## src/rtl/mem_stage_pkg.sv

```systemverilog
// Shared definitions for the memory stage: load opcode ranges, access sizes and the split-load state.
package mem_stage_pkg;

   localparam int EXC_W_DEF = 8;

   localparam logic [4:0] MEM_W_LO = 5'd3;
   localparam logic [4:0] MEM_W_HI = 5'd5;
   localparam logic [4:0] MEM_D_LO = 5'd6;
   localparam logic [4:0] MEM_D_HI = 5'd8;
   localparam logic [4:0] MEM_B_LO = 5'd9;
   localparam logic [4:0] MEM_B_HI = 5'd11;

   typedef enum logic {IDLE, HALF} state_e;
   typedef enum logic [1:0] {SZ_NONE, SZ_W, SZ_D, SZ_B} size_e;

   function automatic size_e decode_size(input logic [4:0] op);
      if (op >= MEM_W_LO && op <= MEM_W_HI) return SZ_W;
      if (op >= MEM_D_LO && op <= MEM_D_HI) return SZ_D;
      if (op >= MEM_B_LO && op <= MEM_B_HI) return SZ_B;
      return SZ_NONE;
   endfunction

endpackage

```

## src/rtl/mem_stage_load_align.sv

```systemverilog
// Formats a RAM read word into zero-extended load data, or merges it with a
// held first half when completing a misaligned load.
module load_align
   import mem_stage_pkg::*;
(
   input  logic [31:0] rdata_i,
   input  logic [1:0]  k_i,
   input  size_e       size_i,
   input  logic        second_i,
   input  logic [31:0] part_i,
   output logic [31:0] data_o
);

   logic [31:0] shifted;
   logic [5:0]  hi_shamt;

   always_comb begin
      // NOTE: every output gets a default first so no path leaves it unassigned (no latch).
      shifted  = rdata_i >> {k_i, 3'b000};
      hi_shamt = {3'd4 - {1'b0, k_i}, 3'b000};
      data_o   = shifted;
      if (second_i) begin
         // k_i is the offset of the first half; its low bytes of rdata fill the top of the word
         case (size_i)
            SZ_W:    data_o = part_i | (rdata_i << hi_shamt);
            SZ_D:    data_o = {16'h0000, rdata_i[7:0], part_i[7:0]};
            default: data_o = shifted;
         endcase
      end else begin
         case (size_i)
            SZ_D:    data_o = {16'h0000, shifted[15:0]};
            SZ_B:    data_o = {24'h000000, shifted[7:0]};
            default: data_o = shifted;
         endcase
      end
   end

endmodule

```

## src/rtl/mem_stage.sv

```systemverilog
// Memory pipeline stage: formats load data, stitches split loads together and
// registers everything toward writeback.
module mem_stage
   import mem_stage_pkg::*;
#(
   parameter int EXC_W = EXC_W_DEF
) (
   input  logic             clk,
   input  logic             rst,
   input  logic             clk_en,
   input  logic             halt,
   input  logic             bubble_in,
   input  logic [4:0]       opcode_in,
   input  logic [4:0]       tgt_in_1,
   input  logic [4:0]       tgt_in_2,
   input  logic [31:0]      result_in_1,
   input  logic [31:0]      result_in_2,
   input  logic [31:0]      addr_in,
   input  logic             is_load_in,
   input  logic             was_misaligned_in,
   input  logic             tgts_cr_in,
   input  logic [EXC_W-1:0] exc_in,
   input  logic [31:0]      pc_in,
   input  logic [31:0]      mem_rdata,
   input  logic             flush,
   output logic [31:0]      result_out_1,
   output logic [31:0]      result_out_2,
   output logic [4:0]       tgt_out_1,
   output logic [4:0]       tgt_out_2,
   output logic             tgts_cr_out,
   output logic             is_load_out,
   output logic             bubble_out,
   output logic [EXC_W-1:0] exc_out,
   output logic [31:0]      pc_out,
   output logic             split_pending
);

   state_e           state_q, state_d;
   logic [31:0]      part_q, part_d;
   logic [1:0]       part_k_q, part_k_d;
   size_e            part_size_q, part_size_d;
   logic [31:0]      res1_q, res1_d, res2_q, res2_d, pc_q, pc_d;
   logic [4:0]       tgt1_q, tgt1_d, tgt2_q, tgt2_d;
   logic             cr_q, cr_d, isload_q, isload_d, bubble_q, bubble_d;
   logic [EXC_W-1:0] exc_q, exc_d;

   logic [1:0]  k;
   size_e       size;
   logic        crosses, completing, stalled, orphan, kill;
   logic [31:0] aligned;
   logic        unused_addr;

   assign unused_addr = ^addr_in[31:2];
   assign k           = addr_in[1:0];
   assign size        = decode_size(opcode_in);
   assign crosses     = (size == SZ_W && k != 2'd0) || (size == SZ_D && k == 2'd3);
   assign completing  = (state_q == HALF) && was_misaligned_in;
   assign stalled     = (state_q == HALF) && !was_misaligned_in && bubble_in;
   // A second half with no held first half (e.g. after a flush) is dropped
   assign orphan      = (state_q == IDLE) && was_misaligned_in && is_load_in && !bubble_in;

   load_align u_align (
      .rdata_i  (mem_rdata),
      .k_i      (completing ? part_k_q : k),
      .size_i   (completing ? part_size_q : size),
      .second_i (completing),
      .part_i   (part_q),
      .data_o   (aligned)
   );

   always_comb begin
      state_d     = IDLE;
      part_d      = part_q;
      part_k_d    = part_k_q;
      part_size_d = part_size_q;
      pc_d        = pc_in;
      res1_d      = result_in_1;
      res2_d      = result_in_2;
      tgt1_d      = tgt_in_1;
      tgt2_d      = tgt_in_2;
      cr_d        = tgts_cr_in;
      isload_d    = is_load_in;
      bubble_d    = 1'b0;
      exc_d       = exc_in;
      kill        = 1'b0;

      if (flush) begin
         kill   = 1'b1;
         part_d = '0;
      end else if (completing) begin
         res1_d   = aligned;
         isload_d = 1'b1;
      end else if (stalled) begin
         state_d = HALF;
         kill    = 1'b1;
      end else if (bubble_in || orphan) begin
         kill = 1'b1;
      end else if (crosses && !was_misaligned_in) begin
         kill = 1'b1;
         if (is_load_in) begin
            state_d     = HALF;
            part_d      = aligned;
            part_k_d    = k;
            part_size_d = size;
         end
      end else if (is_load_in && size != SZ_NONE) begin
         res1_d = aligned;
      end

      if (kill) begin
         bubble_d = 1'b1;
         tgt1_d   = '0;
         tgt2_d   = '0;
         cr_d     = 1'b0;
         isload_d = 1'b0;
         exc_d    = '0;
      end
   end

   // NOTE: sequential state uses non-blocking assignments so every register samples pre-edge values.
   always_ff @(posedge clk) begin
      if (rst) begin
         state_q     <= IDLE;
         part_q      <= '0;
         part_k_q    <= '0;
         part_size_q <= SZ_NONE;
         res1_q      <= '0;
         res2_q      <= '0;
         pc_q        <= '0;
         tgt1_q      <= '0;
         tgt2_q      <= '0;
         cr_q        <= 1'b0;
         isload_q    <= 1'b0;
         bubble_q    <= 1'b1;
         exc_q       <= '0;
      end else if (clk_en && !halt) begin
         state_q     <= state_d;
         part_q      <= part_d;
         part_k_q    <= part_k_d;
         part_size_q <= part_size_d;
         res1_q      <= res1_d;
         res2_q      <= res2_d;
         pc_q        <= pc_d;
         tgt1_q      <= tgt1_d;
         tgt2_q      <= tgt2_d;
         cr_q        <= cr_d;
         isload_q    <= isload_d;
         bubble_q    <= bubble_d;
         exc_q       <= exc_d;
      end
   end

   assign result_out_1  = res1_q;
   assign result_out_2  = res2_q;
   assign tgt_out_1     = tgt1_q;
   assign tgt_out_2     = tgt2_q;
   assign tgts_cr_out   = cr_q;
   assign is_load_out   = isload_q;
   assign bubble_out    = bubble_q;
   assign exc_out       = exc_q;
   assign pc_out        = pc_q;
   assign split_pending = (state_q == HALF);

endmodule

```

## config.mk

```make
export PLATFORM = asap7
export DESIGN_NAME = mem_stage
export DESIGN_NICKNAME = d
export VERILOG_FILES = /design/src/rtl/mem_stage_pkg.sv /design/src/rtl/mem_stage_load_align.sv /design/src/rtl/mem_stage.sv
export SDC_FILE = /design/constraint.sdc
export NUM_CORES = 1
export LEC_CHECK = 0
export ABC_AREA = 1
export BUFFER_PORTS_ARGS = -buffer_cell BUFx2_ASAP7_75t_R
export CAP_MARGIN = 10
export CORE_UTILIZATION = 50
export CORNER = WC
export CTS_BUF_LIST = BUFx8_ASAP7_75t_R
export DETAILED_ROUTE_END_ITERATION = 10
export GPL_ROUTABILITY_DRIVEN = 0
export PLACE_DENSITY = 0.81
export RECOVER_POWER = 50
export SYNTH_ARGS = -nofsm -noshare
export SYNTH_HDL_FRONTEND = slang
export SYNTH_HIERARCHICAL = 1
export SYNTH_MINIMUM_KEEP_SIZE = 0
export SYNTH_SLANG_ARGS = --single-unit
```

## constraint.sdc

```tcl
# times in ps, capacitances in fF
create_clock -name clk -period 560 [get_ports clk]
set_clock_uncertainty 20 [all_clocks]
set_input_delay 56 -clock clk [delete_from_list [all_inputs] [get_ports clk]]
set_output_delay 56 -clock clk [all_outputs]
set_load 0.5 [all_outputs]
```

==> metrics.txt <==
r2r setup slk=-1 ps; routed via count=11710; Die Ht=18.74 um; Max clock buf depth=2; failing checks=max-slew violations, negative setup slack; hold_ws=1.414 ps; CTS tree=done; M3 usage=22.65%; TNS Setup=-1.249 ps; Pint=0.0004334 W; CP required=603 ps; share of cells above drive strength 1=41.79%; final antenna-violating net count=0; Adder-Cell Fraction of Synth Area=0%; Post-Syn Area=140.1 um^2; min-delay src=result_in_1[4]; largest net degree at the start of global routing=97; Worst-path clk slew=28 ps; drt pass-1 iters=4; sequential share of the synthesized area=32.06%; hpwl dp=2542 um; Mapped Cells=1231; fmax=1782 MHz; Leak=2212 nW; clock root buffer=BUFx8; TritonCTS buffer count=17; fin nets=1807; total power=0.0006330 W; maximum VDD drop=0.002948 V; Net Switching=0.0001973 W; Clk Latency, worst-skew pair=92 ps; Max Slew Vio Count=84; vias in the first global route=10700; R2R cell count=14; cell type with the largest total area after synthesis=DFFHQNx1; final wirelength=3545 um; design area=178.2 um^2; syn_nets=1423; worst min path class=primary input to register; clk sinks=154; post-layout min period=561.2 ps; GR Util M2=29.01%; largest cells by area after synthesis=DFFHQNx1 32%, AOI21x1 12%, NAND2x1 10%; status=complete, but fails checks; io pins=310; Syn Area/Cell=0.1138 um^2; Via density=6.696; RSZ-0062 raised after global routing=true; global-route wire length before repair=5420 um; gr ovfl total=0; Seq pwr share=43.0%; PD cells=3552 nW/um^2; main combinational cell family by area after synthesis=compound AO/OA/AOI/OAI gates; clock network power share=32.9%; diodes inserted=0; post-synthesis cell type count=27; DRC Markers=0; Port Buf Inserts=279; most frequent cells in the layout=413 x BUFx2, 235 x INVx1, 154 x DFFHQNx1; CP Data Arrival Time=604 ps; Critical Path Source Type=register; Core Footprint=274.8 um^2; R2R Path End=part_q[15]$_SDFFE_PP0P_; GRT Total Usage=11.92%; Final setup viols=2; M4 GRT Util=4.131%; DR iter-0 viols=275; Die X=18.74 um; area grow syn2layout=27.22%; drt wl/cell=2.027 um; Max Cap Viol=0; Hold Path End=result_out_1[4]$_SDFFE_PP0P_; reg-to-reg critical path startpoint=split_pending$_SDFFE_PP0P_; H-tree Lvls=4; commonest non-fill, non-tap cell in the layout=BUFx2; Worst slew margin=-63.64%; period utilization=100.2%; Final Core Density=64.84%; row count=61; dpl cell area=162.4 um^2; YS warnings=33; Synth top area share=32.06%; critical path fanouts, max=8; post-synthesis simple-gate area fraction=21.29%; die area=351.0 um^2; Seq cells post-synth=154; hold depth=5; Comb pwr share=24.1%; initial cell density of the core=50.96%; GRT Max-Usage Layer=M2; compound-cell area share of the yosys netlist=33.50%; Slew @ Worst Pin=523.6 ps; final hold vios=0; xor/xnor share of the synthesized area=0.1145%; worst setup path class=register to register; Net Sw Frac=31.18%; Worst setup EP type=register; final worst setup slack=-1.242 ps
## cells in the mapped netlist (all sizes together)
cell    count
OA21      132
BUF        82
OR3         2
NAND2     166
DFFHQN    154
NOR3        1
OAI21     108
AND2       32
AOI21     148
AO21       41
AND3        5
NOR2       54
NAND3      19
XOR2        1
INV       253
OR4        33
## power by group through the flow
stage | sequential [W] | clock [W] | combinational (W)
finish | 0.000272 | 0.000208 | 0.000153
floorplan | 0.000281 | 0 | 0.0000957
detailed placement | 0.000281 | 0 | 0.000137
global placement | 0.000281 | 0 | 0.000136
CTS | 0.000272 | 0.000210 | 0.000147
global route | 0.000272 | 0.000218 | 0.000160
## through the flow
step           setup slack, ps  cells
2_1_floorplan           -42.91   1231
3_3_place_gp            -28.87   1604
3_5_place_dp            -32.14   1604
4_1_cts                0.05057   1728
5_1_grt                 -18.09   1749
6_report                -1.242   1749
## cells by family (layout without fill, tap and decap cells)
group	after synthesis	after routing
AND/OR/NAND/NOR	312	312
XOR/XNOR	1	1
AO/OA/AOI/OAI	429	429
flip-flops	154	154
buffers and inverters	335	731
## state kept, by name (all words and copies together) (netlist names)
name,flops
part_k_q,2
pc_out,32
split_pending,1
bubble_out,1
part_size_q,2
result_out_1,32
result_out_2,32
is_load_out,1
tgts_cr_out,1
exc_out,8
tgt_out_2,5
tgt_out_1,5
part_q,32
## critical path, stage by stage, from the launching register on
cell and delay, ps:
DFFHQNx1 85, NOR2x1 33, INVx3 30, NOR2x1 21
AO21x2 58, BUFx6f 37, NOR2x2 24, BUFx6f 36
NAND2x2 16, AOI21x1 19, OAI21x1 20, NAND2x1 31
INVx2 18, OR4x1 61, AOI21x1 19
## worst max-delay path by stage
stage                                          start                 endpoint  slack (ps)  cells after the start
after CTS                 split_pending$_SDFFE_PP0P_  part_q[20]$_SDFFE_PP0P_        0.05                     12
after detailed placement                opcode_in[4]  part_q[20]$_SDFFE_PP0P_         -32                     17
after global routing      split_pending$_SDFFE_PP0P_  part_q[15]$_SDFFE_PP0P_         -18                     14
final                     split_pending$_SDFFE_PP0P_  part_q[15]$_SDFFE_PP0P_          -1                     14
after global placement                  opcode_in[2]  part_q[28]$_SDFFE_PP0P_         -29                     16
after floorplan           split_pending$_SDFFE_PP0P_   part_q[7]$_SDFFE_PP0P_         -43                     13
## per-layer routing
layer / vias up / wire [um] / part of all wire [%]
M2: 6073 / 1288 / 36
M1: 4658 / - / -
M7: - / 0 / 0
M4: 113 / 535 / 15
M3: 864 / 1615 / 46
M5: 4 / 106 / 3.0
M6: 0 / 0 / 0
## area by class of cell
| type | instances | area, um^2 |
|---|---|---|
| Clock buffer | 17 | 2.974 |
| Inverter | 253 | 11.49 |
| Multi-Input combinational cell | 742 | 77.49 |
| Timing Repair Buffer | 447 | 34.63 |
| Fill cell | 1302 | 96.64 |
| Clock inverter | 14 | 3.135 |
| Sequential cell | 154 | 44.91 |
| Tap cell | 122 | 3.558 |
## timing repair
| item | 4_1_cts | 5_1_grt |
|---|---|---|
| endpoints found under the setup margin | 8 | 53 |
| pin swaps | 2 | 10 |
| hold buffers | 93 | 12 |
| setup buffers | 0 | 8 |
| gates resized for setup | 3 | 22 |
| endpoints found under the hold margin | 91 | 12 |
Power figures use the tool's default switching activity.
